**config.mk**
```make
export PLATFORM = asap7
export DESIGN_NAME = btn_load_conditioner
export DESIGN_NICKNAME = d
export VERILOG_FILES = /design/src/rtl/btn_load_conditioner_pkg.sv /design/src/rtl/btn_debounce.sv /design/src/rtl/btn_load_conditioner.sv
export SDC_FILE = /design/constraint.sdc
export NUM_CORES = 1
export LEC_CHECK = 0
export ABC_AREA = 1
export BUFFER_PORTS_ARGS = -buffer_cell BUFx2_ASAP7_75t_R
export CORE_MARGIN = 2
export CORE_UTILIZATION = 40
export CORNER = BC
export CTS_BUF_LIST = BUFx8_ASAP7_75t_R
export DETAILED_ROUTE_END_ITERATION = 7
export HOLD_SLACK_MARGIN = 6.0
export SLEW_MARGIN = 10
export SYNTH_ARGS = -nofsm -noshare
export SYNTH_HDL_FRONTEND = slang
export SYNTH_SLANG_ARGS = --single-unit
```
**constraint.sdc**
```tcl
# times in ps, capacitances in fF
create_clock -name clk -period 170 [get_ports clk]
set_input_delay 17 -clock clk [delete_from_list [all_inputs] [get_ports clk]]
set_output_delay 17 -clock clk [all_outputs]
set_load 5 [all_outputs]
```
**src/rtl/btn_load_conditioner_pkg.sv**
```systemverilog
// Shared definitions for the operand-load button conditioner.
// Debouncer state encoding and the board default debounce length.
package btn_load_conditioner_pkg;

  typedef enum logic [1:0] {
    IDLE      = 2'd0,
    PRESS_CHK = 2'd1,
    HELD      = 2'd2,
    REL_CHK   = 2'd3
  } dbn_state_t;

  localparam int DEF_DEBOUNCE_CYCLES = 16;

endpackage

```
**src/rtl/btn_debounce.sv**
```systemverilog
// One button channel: 2-FF sync, debounce FSM, registered
// one-shot load pulse and debounced held level.
module btn_debounce
  import btn_load_conditioner_pkg::*;
#(
  parameter int DEBOUNCE_CYCLES = DEF_DEBOUNCE_CYCLES
) (
  input  logic clk,
  input  logic rst,
  input  logic btn,
  output logic load,
  output logic held
);

  localparam int CNT_W = $clog2(DEBOUNCE_CYCLES) + 1;
  localparam logic [CNT_W-1:0] CNT_MAX =
    CNT_W'(DEBOUNCE_CYCLES - 1);

  dbn_state_t       state;
  dbn_state_t       state_nxt;
  logic [CNT_W-1:0] cnt;
  logic [CNT_W-1:0] cnt_nxt;
  logic             s1;
  logic             s2;
  logic             load_nxt;
  logic             held_nxt;

  always_ff @(posedge clk) begin
    if (rst) begin
      s1    <= 1'b0;
      s2    <= 1'b0;
      state <= IDLE;
      cnt   <= '0;
      load  <= 1'b0;
      held  <= 1'b0;
    end else begin
      s1    <= btn;
      s2    <= s1;
      state <= state_nxt;
      cnt   <= cnt_nxt;
      load  <= load_nxt;
      held  <= held_nxt;
    end
  end

  always_comb begin
    state_nxt = state;
    cnt_nxt   = cnt;
    load_nxt  = 1'b0;
    held_nxt  = held;
    unique case (state)
      IDLE: begin
        if (s2) begin
          state_nxt = PRESS_CHK;
          cnt_nxt   = '0;
        end
      end
      PRESS_CHK: begin
        if (!s2) begin
          state_nxt = IDLE;
          cnt_nxt   = '0;
        end else if (cnt == CNT_MAX) begin
          state_nxt = HELD;
          cnt_nxt   = '0;
          load_nxt  = 1'b1;
          held_nxt  = 1'b1;
        end else begin
          cnt_nxt = cnt + 1'b1;
        end
      end
      HELD: begin
        if (!s2) begin
          state_nxt = REL_CHK;
          cnt_nxt   = '0;
        end
      end
      REL_CHK: begin
        // a high sample here is release bounce
        if (s2) begin
          state_nxt = HELD;
          cnt_nxt   = '0;
        end else if (cnt == CNT_MAX) begin
          state_nxt = IDLE;
          cnt_nxt   = '0;
          held_nxt  = 1'b0;
        end else begin
          cnt_nxt = cnt + 1'b1;
        end
      end
    endcase
  end

endmodule

```
**src/rtl/btn_load_conditioner.sv**
```systemverilog
// Conditions the two raw load buttons into one-cycle
// operand-register load pulses; wiring only.
module btn_load_conditioner
  import btn_load_conditioner_pkg::*;
#(
  parameter int DEBOUNCE_CYCLES = DEF_DEBOUNCE_CYCLES
) (
  input  logic clk,
  input  logic rst,
  input  logic btnLoadA,
  input  logic btnLoadB,
  output logic loadA,
  output logic loadB,
  output logic heldA,
  output logic heldB
);

  btn_debounce #(
    .DEBOUNCE_CYCLES(DEBOUNCE_CYCLES)
  ) u_dbn_a (
    .clk (clk),
    .rst (rst),
    .btn (btnLoadA),
    .load(loadA),
    .held(heldA)
  );

  btn_debounce #(
    .DEBOUNCE_CYCLES(DEBOUNCE_CYCLES)
  ) u_dbn_b (
    .clk (clk),
    .rst (rst),
    .btn (btnLoadB),
    .load(loadB),
    .held(heldB)
  );

endmodule

```
* Word-level counts from Yosys, hierarchy flattened
Index checks and enable logic that the tools add are counted.
** Operators by class
- $add $sub $neg :: 2
- Eq/ne operators :: 24
- Muxes and demuxes :: 38
- Bitwise logic cells :: 4
- Reduce and logical (&&, ||, !) cells :: 12
** Operator list (count)
- $mux 5 :: 10
- $pmux 5 s4 :: 2
- $mux 2 :: 12
- $ne 2x1->1 const B :: 8
- $pmux 2 s4 :: 2
- $add 5x1->5 const B :: 2
- $eq 5x4->1 const B :: 2
- $mux 1 :: 10
- $reduce_and 5->1 :: 2
- $eq 2x2->1 const B :: 4
- $ne 2x2->1 const B :: 4
- $reduce_and 4->1 :: 2
- $ne 3x1->1 const B :: 2
- $ne 3x3->1 const B :: 2
- $reduce_or 3->1 :: 2
- $eq 2x1->1 const B :: 2
- $logic_not 2->1 :: 2
- $not 1->1 :: 4
- $pmux 1 s2 :: 2
- $reduce_and 2->1 :: 2
- $reduce_bool 2->1 :: 2
** Storage, ports and cells
- Bits in registers :: 22
- Bits of input ports :: 4
- Output and inout bits :: 4

* Longest topological paths before layout
Gate-level depths: netlist (run 1).
- Word-level depth :: 4
- Gate-level depth with buffers :: 6

* Modules after synthesis
Synthesis (run 1) repeated with hierarchy kept, for this count alone.
** Unflattened totals
- Cell total of the unflattened synthesis :: 130
- Area, all modules :: 16.709 sq um
** Modules (own cells, without submodules)
- btn_debounce :: instances 2, cells an instance 65, area an instance 8.354 sq um, seq. area each 3.208 sq um

* Least setup slack after synthesis (run 1)
Ideal clock, no wire load.
- Path type :: register -> register
- Start :: reg u_dbn_a.cnt[0]
- End :: reg u_dbn_a.state[1]
- Arrival time :: 127.8 ps
- Data required time :: 154.6 ps
- Slack :: 26.8 ps
- Stages on the path, launching flop included :: 6
- Path buffers :: 0
- Period minus slack after synthesis :: 143.2 ps
- Cell sequence :: DFFHQNx1 -> NOR2x2 -> NAND3x2 -> NOR2x2 -> AND2x2 -> NOR2x2
** Between the ends
- Longest elaborated chain between the ends :: 3
- Elaborated cells between the ends (all ways) :: 4
** RTL lines
- from (decl) :: RTL line btn_debounce.sv:21 : logic [CNT_W-1:0] cnt;
- from (signal assigned) :: RTL line btn_debounce.sv:40 : cnt <= cnt_nxt;
- $eq 5x4->1 * :: RTL line btn_debounce.sv:62, btn_debounce.sv:82
- $ne 3x1->1 (no line) or $ne 3x3->1 (tied branches)
- $reduce_and 4->1 (no line) *
- to (signal assigned) :: RTL line btn_debounce.sv:39 : state <= state_nxt;
- to (decl) :: RTL line btn_debounce.sv:19 : dbn_state_t state;
Every way passes the cells marked *; elsewhere a longest branch is shown, timed or not.
A chain may end at the register's enable or synchronous reset.

* Worst setup path after layout (run 1)
- Start :: reg u_dbn_b.cnt[0]
- End :: reg u_dbn_b.held
** Between the ends
- Longest elaborated chain between the ends :: 3
- Elaborated cells between the ends (all ways) :: 4
** RTL lines
- from (decl) :: RTL line btn_debounce.sv:21
- from (signal assigned) :: RTL line btn_debounce.sv:40
- $eq 5x4->1 * :: RTL line btn_debounce.sv:62, btn_debounce.sv:82
- $ne 2x1->1 (no line)
- $reduce_and 5->1 (no line) *
- to (signal assigned) :: RTL line btn_debounce.sv:42 : held <= held_nxt;
- to (decl) :: RTL line btn_debounce.sv:12 : output logic held
Marks and branches as above.

==> results of run 1 <==
==> layout by cell type, fill, tap and decap left out <==
master / synthesis / final
NOR3x1: 1 / 1
INVx2: 2 / 2
OA21x2: 7 / 7
OAI21x1: 3 / 3
AOI21x1: 8 / 8
NAND3x2: 1 / 1
INVx3: 0 / 1
AND3x1: 3 / 3
INVx1: 16 / 16
BUFx8: 0 / 3
AOI211x1: 1 / 1
NAND3x1: 1 / 1
BUFx3: 0 / 2
NOR2x2: 6 / 6
OA211x2: 2 / 2
XOR2x2: 2 / 2
OR2x2: 2 / 2
NAND2x2: 4 / 4
XNOR2x2: 2 / 2
AND2x2: 4 / 4
NOR2x1: 13 / 13
AND3x2: 1 / 1
DFFHQNx1: 22 / 22
AO21x1: 2 / 2
BUFx2: 2 / 11
NAND2x1: 16 / 16
==> how the worst max path moves through the flow <==
stage / cells past startpoint / start / end
finish: 5 / u_dbn_b.cnt[0] / u_dbn_b.held
global route: 6 / u_dbn_b.cnt[0] / u_dbn_b.cnt[3]
CTS: 5 / u_dbn_b.cnt[0] / u_dbn_b.held
detailed placement: 5 / u_dbn_b.cnt[0] / u_dbn_b.state[1]
global placement: 5 / u_dbn_b.cnt[0] / u_dbn_b.state[1]
floorplan: 5 / u_dbn_a.cnt[0] / u_dbn_a.state[1]
==> layout make-up <==
cell class / instances / share of cell area, %
Clock buffer: 3 / 2.79
Clock inverter: 1 / 0.388
Inverter: 18 / 4.34
Multi-Input combinational cell: 79 / 46.4
Sequential cell: 22 / 34.1
Tap cell: 44 / 6.82
Timing Repair Buffer: 13 / 5.19
==> flip-flops by register name, indices dropped and copies added, names as in the netlist, 2 cells and up <==
| name | flops |
|---|---|
| u_dbn_a.state | 2 |
| u_dbn_a.cnt | 5 |
| u_dbn_b.state | 2 |
| u_dbn_b.cnt | 5 |
==> routing by layer <==
layer	track usage (%)	vias to the layer above
M1	-	404
M2	5.69	463
M3	5.23	17
M4	1.45	9
M5	1.26	0
M6	0	0
M7	0	-
==> critical path: stages (launching register included) <==
cell	delay, ps
DFFHQNx1	53
NOR2x2	21
NAND2x2	18
NOR2x2	13
AO21x1	22
NAND2x2	8
==> stage by stage <==
step           setup WS (ps)  hold slack, ps  instance area (um2)
2_1_floorplan           26.8            19.2                 16.1
3_3_place_gp            23.8            30.9                 17.9
3_5_place_dp            22.4            31.0                 17.9
4_1_cts                 24.8            7.70                 18.8
5_1_grt                 20.2            8.91                 18.8
6_report                25.3            7.85                 18.8
==> kinds of logic after synthesis <==
kind of cell,after synthesis,share of synthesized area [%]
AND/OR/NAND/NOR,52,34.1
AO/OA/AOI/OAI,23,16.0
flip-flops,22,39.9
buffers and inverters,20,5.98
XOR/XNOR,4,3.99
==> where the power goes <==
group | leakage (nW) | switching [mW] | internal (mW)
registers | 3.61 | 0.00239 | 0.197
clock network | 0.506 | 0.0679 | 0.0833
logic | 6.94 | 0.0122 | 0.00878
==> timing repair <==
| item | 4_1_cts | 5_1_grt |
|---|---|---|
| setup buffers | 0 | 0 |
| endpoints found under the hold margin | 2 | 0 |
| resized for setup | 0 | 0 |
| hold buffers | 4 | 0 |
==> key figures, run 1 <==
Outcome
  – Status: finished, final reports clean

Detailed routing
  – Drc violations: 0
  – Post-detailed-route wirelength per cell: around 1.2 um
  – Starting DRT DRC Count: 21
  – M4 wire len: ~13 um
  – Via count: 893
  – WL M2: 91 um
  – Final ANT Viol Nets: 0
  – Initial DRT Pass Iterations: 2
  – M3 Routed Length: around 110 um
  – Top Layer Used: M5
  – Vias/cell: a little under 5
  – Routed WL: about 220 um

Logic synthesis
  – Count leader, synth: DFFHQNx1
  – Most frequently used flop master after synthesis: DFFHQNx1
  – Top cells by count, synth: DFFHQNx1 (22), INVx1 (16), NAND2x1 (16)
  – Share of the synthesized area in the top cell type: 39.9%
  – Sequential share of the synthesized area: between 30 and 40%
  – Synth Instances: between 100 and 150
  – FF+latch count, synth: 22
  – Synthesis warning total: 1
  – Largest cells by area after synthesis: DFFHQNx1 (40%), NAND2x1 (8.7%), NOR2x1 (7.1%), AOI21x1 (5.8%), NOR2x2 (5.4%)
  – Async SR Flop Fraction: 0%
  – Synth Cell Area: 16.1 um2
  – Synth cell types: 23
  – Syn_area_per_cell: 0.133 um2
  – Area leader, netlist: DFFHQNx1
  – Syn nets: around 130

STA
  – RSZ-0062 raised after global routing: no
  – Worst-margin pin slew: about 73 ps
  – Fin crit share: a little under nine tenths
  – Final setup fails: 0
  – Min Tclk post-route: roughly 140 ps
  – Final hold violations: 0
  – Clk_skew: about 1.5 ps
  – Setup TNS Final: 0 ps
  – Highest Clock Rate: around 6900 MHz
  – Max-slew violation count: 0
  – Rel. slew slack: between 70% and 80%

CTS
  – Largest buffer count on any clock path: 2
  – CTS H-Tree Depth: 1
  – Root buffer cell: BUFx8
  – Num CTS Buffers: 3
  – CTS tree: built
  – Worst-path clk slew: between 10 and 15 ps
  – CTS Sinks: 22
  – Clock Latency Late Sink: between 30 and 40 ps

Final layout
  – Share of post-route cells with drive strength above 1: 36.8%
  – Post-Route Utilization: about 51%
  – Area occupied by registers: 6.42 um2
  – FILL cells: around 200
  – Non-Filler Instances: 180
  – Final #Nets: 141
  – Multi-input logic area: 8.72 um2
  – Area Overhead vs Synth: 16.9%
  – Antenna diodes: 0

Floorplanning
  – Die Ht: ~10 um
  – I/O Pins: 8
  – Core outline area: between 30 and 40 um2
  – Starting Density: ~43%
  – Row count: 22
  – Die width: just over 10 um
  – Die area: approximately 110 um2

Placement
  – Port bufs: 7
  – DP HPWL: 170 um
  – GPL Wtd Cong: roughly 0.49
  – Inst Count DP: approximately 170

Run
  – Max Cap Violations: 0

Global route
  – Vias in the first global route: 904
  – First-pass GRT wire length: roughly 390 um
  – Total GRT Usage: roughly 2.8%
  – Total grt overflow: 0
  – Largest net degree at the start of global routing: 14

Setup path
  – Crit start category: flip-flop
  – FF-to-FF End: u_dbn_b.held
  – Endpoint class of the critical path: flip-flop
  – FF-to-FF path depth: 5
  – Crit path kind: reg -> reg
  – Crit path DAT: roughly 170 ps
  – Worst reg2reg startpoint: u_dbn_b.cnt[0]
  – Worst EP required: approximately 200 ps
  – Register-to-register setup slack: approximately 25 ps
  – CP Max Fanout: 4

Pwr
  – Tot Pwr: 0.372 mW
  – Power Density: about 20,000 nW/um2
  – Leak: between 10 and 15 nW
  – Peak VDD IR: roughly 5000 uV

Min path
  – Worst Hold Path EP: u_dbn_b.cnt[4]
  – Path type of the worst min-delay path: in -> reg
  – Hold path depth: 3
  – HP Start: rst
No activity file was read; power rests on OpenSTA's default activity.
==> run 2: changes to the inputs <==
Settings changed: BUFFER_PORTS_ARGS -buffer_cell BUFx2_ASAP7_75t_R to -buffer_cell BUFx3_ASAP7_75t_R, SLEW_MARGIN 10 to 0, SYNTH_HIERARCHICAL from default to 1, SYNTH_MINIMUM_KEEP_SIZE from default to 0.
==> key figures, run 2 <==
STA
  – Final hold slack: between 10 and 15 ps
  – Rel. slew slack: between 80 and 90%
  – Worst-margin pin slew: between 40 and 50 ps
  – Setup TNS Final: 0 ps
  – Clk_skew: ~1.3 ps
  – Final hold violations: 0
  – Highest Clock Rate: 7310 MHz
  – Max-slew violation count: 0
  – Final setup fails: 0
  – Min Tclk post-route: 137 ps
  – Fin crit share: 80.5%
  – RSZ-0062 raised after global routing: no

Outcome
  – Status: finished, final reports clean

Floorplanning
  – Core outline area: a little under 40 um2
  – Die Ht: 10.5 um
  – Row count: 23
  – Die width: between 10 and 15 um
  – Starting Density: 42.2%
  – I/O Pins: 8
  – Die area: about 110 um2

Detailed routing
  – Routed WL: 215 um
  – Initial DRT Pass Iterations: 2
  – Starting DRT DRC Count: 20
  – Drc violations: 0
  – Via count: 956
  – Post-detailed-route wirelength per cell: 1.12 um
  – Vias/cell: 4.98
  – Final ANT Viol Nets: 0

Final layout
  – Largest registers: u_dbn_a/cnt x5, u_dbn_b/cnt x5
  – Multi-input logic area: between 9 and 10 um2
  – Share of post-route cells with drive strength above 1: between 30% and 40%
  – Antenna diodes: 0
  – FILL cells: 217
  – Area Overhead vs Synth: 18.1%
  – Final #Nets: roughly 150
  – Most frequent cells in the layout: INVx1 (22), NAND2x1 (22), DFFHQNx1 (22)
  – Area occupied by registers: around 6.4 um2

CTS
  – CTS tree: built
  – Largest buffer count on any clock path: 2
  – Num CTS Buffers: 3
  – Clock Latency Late Sink: around 34 ps
  – Root buffer cell: BUFx8
  – CTS Sinks: 22
  – CTS H-Tree Depth: 1
  – Worst-path clk slew: about 12 ps
  – Setup bufs post-CTS: 0

Global route
  – GR Util M4: 1.09%
  – Vias in the first global route: about 950
  – First-pass GRT wire length: between 300 and 400 um
  – Total GRT Usage: roughly 2.6%
  – M2 usage: between 5 and 6%
  – M3 usage: 5.52%
  – Total grt overflow: 0
  – Largest net degree at the start of global routing: 13
  – Busiest grt layer: M3

Pwr
  – Leak: 11.8 nW
  – Peak VDD IR: approximately 5600 uV
  – Tot Pwr: 0.390 mW
  – Power Density: 19,800 nW/um2

Run
  – Max Cap Violations: 0

Min path
  – Path type of the worst min-delay path: in -> reg
  – HP Start: rst
  – Hold path depth: 3

Logic synthesis
  – Synthesis warning total: 34
  – Largest cells by area after synthesis: DFFHQNx1 (38%), NAND2x1 (12%), AOI21x1 (9.8%), NOR2x1 (6.3%), INVx1 (5.8%)
  – Synth Cell Area: ~17 um2
  – Async SR Flop Fraction: 0%
  – Most frequently used flop master after synthesis: DFFHQNx1
  – Syn_area_per_cell: 0.129 um2
  – Sequential share of the synthesized area: approximately two fifths
  – Area leader, netlist: DFFHQNx1
  – FF+latch count, synth: 22
  – Synth Instances: between 100 and 150
  – Top cells by count, synth: DFFHQNx1 (22), INVx1 (22), NAND2x1 (22)
  – Synth cell types: 16
  – Syn nets: roughly 130
  – Share of the synthesized area in the top cell type: roughly two fifths

Setup path
  – Worst setup startpoint: u_dbn_a/state[1]
  – CP Max Fanout: 5
  – Worst EP required: roughly 190 ps
  – Crit start category: flip-flop
  – Worst reg2reg startpoint: u_dbn_a/state[1]
  – Crit path DAT: 161 ps
  – Endpoint class of the critical path: flip-flop
  – Crit path kind: reg -> reg
  – FF-to-FF path depth: 4

Placement
  – GPL Wtd Cong: slightly above 0.5
  – Port bufs: 7
  – DP HPWL: 167 um
==> run 2: cell count changes in the layout (fill, tap and decap cells not counted), moves of 4 or more <==
cell | previous run | this run
INVx1 | 16 | 22
BUFx2 | 11 | 5
NAND2x1 | 16 | 22
BUFx3 | 2 | 9
OA21x2 | 7 | 0
OAI21x1 | 3 | 8
AOI21x1 | 8 | 14
XOR2x2 | 2 | 6
==> run 2: logic make-up (layout without fill, tap and decap cells) <==
family                    Yosys count  in the layout  synth area share [%]
DFF                                22             22                  38.4
and+or+nand+nor                    50             50                  29.7
buffers and inverters              26             42                  7.50
AOI/OAI and AO/OA                  24             24                  16.8
xor gates and xnor gates            8              8                  7.68
==> run 2: through the flow <==
step | setup slack, ps | std cells | util (%) | area (um2)
floorplan | 27.6 | 130 | - | 16.7
global placement | 31.0 | 183 | 47.2 | 18.7
detailed placement | 30.8 | 183 | 47.2 | 18.7
CTS | 33.4 | 192 | 49.9 | 19.7
global route | 29.4 | 192 | 49.9 | 19.7
finish | 33.2 | 192 | 49.9 | 19.7
==> run 2: where the power goes <==
part	total [mW]	internal [mW]	switching, mW
Clock	0.169	0.106	0.0630
Sequential	0.199	0.197	0.00186
Combinational	0.0216	0.00907	0.0126
==> run 2: cell type report <==
cell class | instances | area share [%]
Multi-Input combinational cell | 82 | 45.8
Sequential cell | 22 | 32.5
Tap cell | 46 | 6.80
Timing Repair Buffer | 14 | 5.84
Inverter | 24 | 5.47
Clock buffer | 4 | 3.55
==> run 2: path summary, 6_finish.rpt <==
kind	endpoint	slack (ps)
max reg2reg	u_dbn_a/cnt[3]	33
max	u_dbn_a/cnt[3]	33
min reg2reg	u_dbn_a/s2	34
min	u_dbn_b/cnt[1]	11
==> run 2: critical path, cell delays in order, from the launching register on <==
cell and delay [ps]:
DFFHQNx1 51, XNOR2x2 30, NOR2x1 20, OAI21x1 14, AOI21x1 10
==> run 2: what timing repair did <==
item	in CTS	in global routing
hold buffers	5	0
setup endpoints to repair	0	0
endpoints found under the hold margin	12	0
gates resized for setup	0	0
==> run 2: routing by layer <==
metal	routed length, um	share of wire, %
M7	0	0
M6	0	0
M3	113	53
M5	6	2.8
M2	89	41
M4	6	2.8
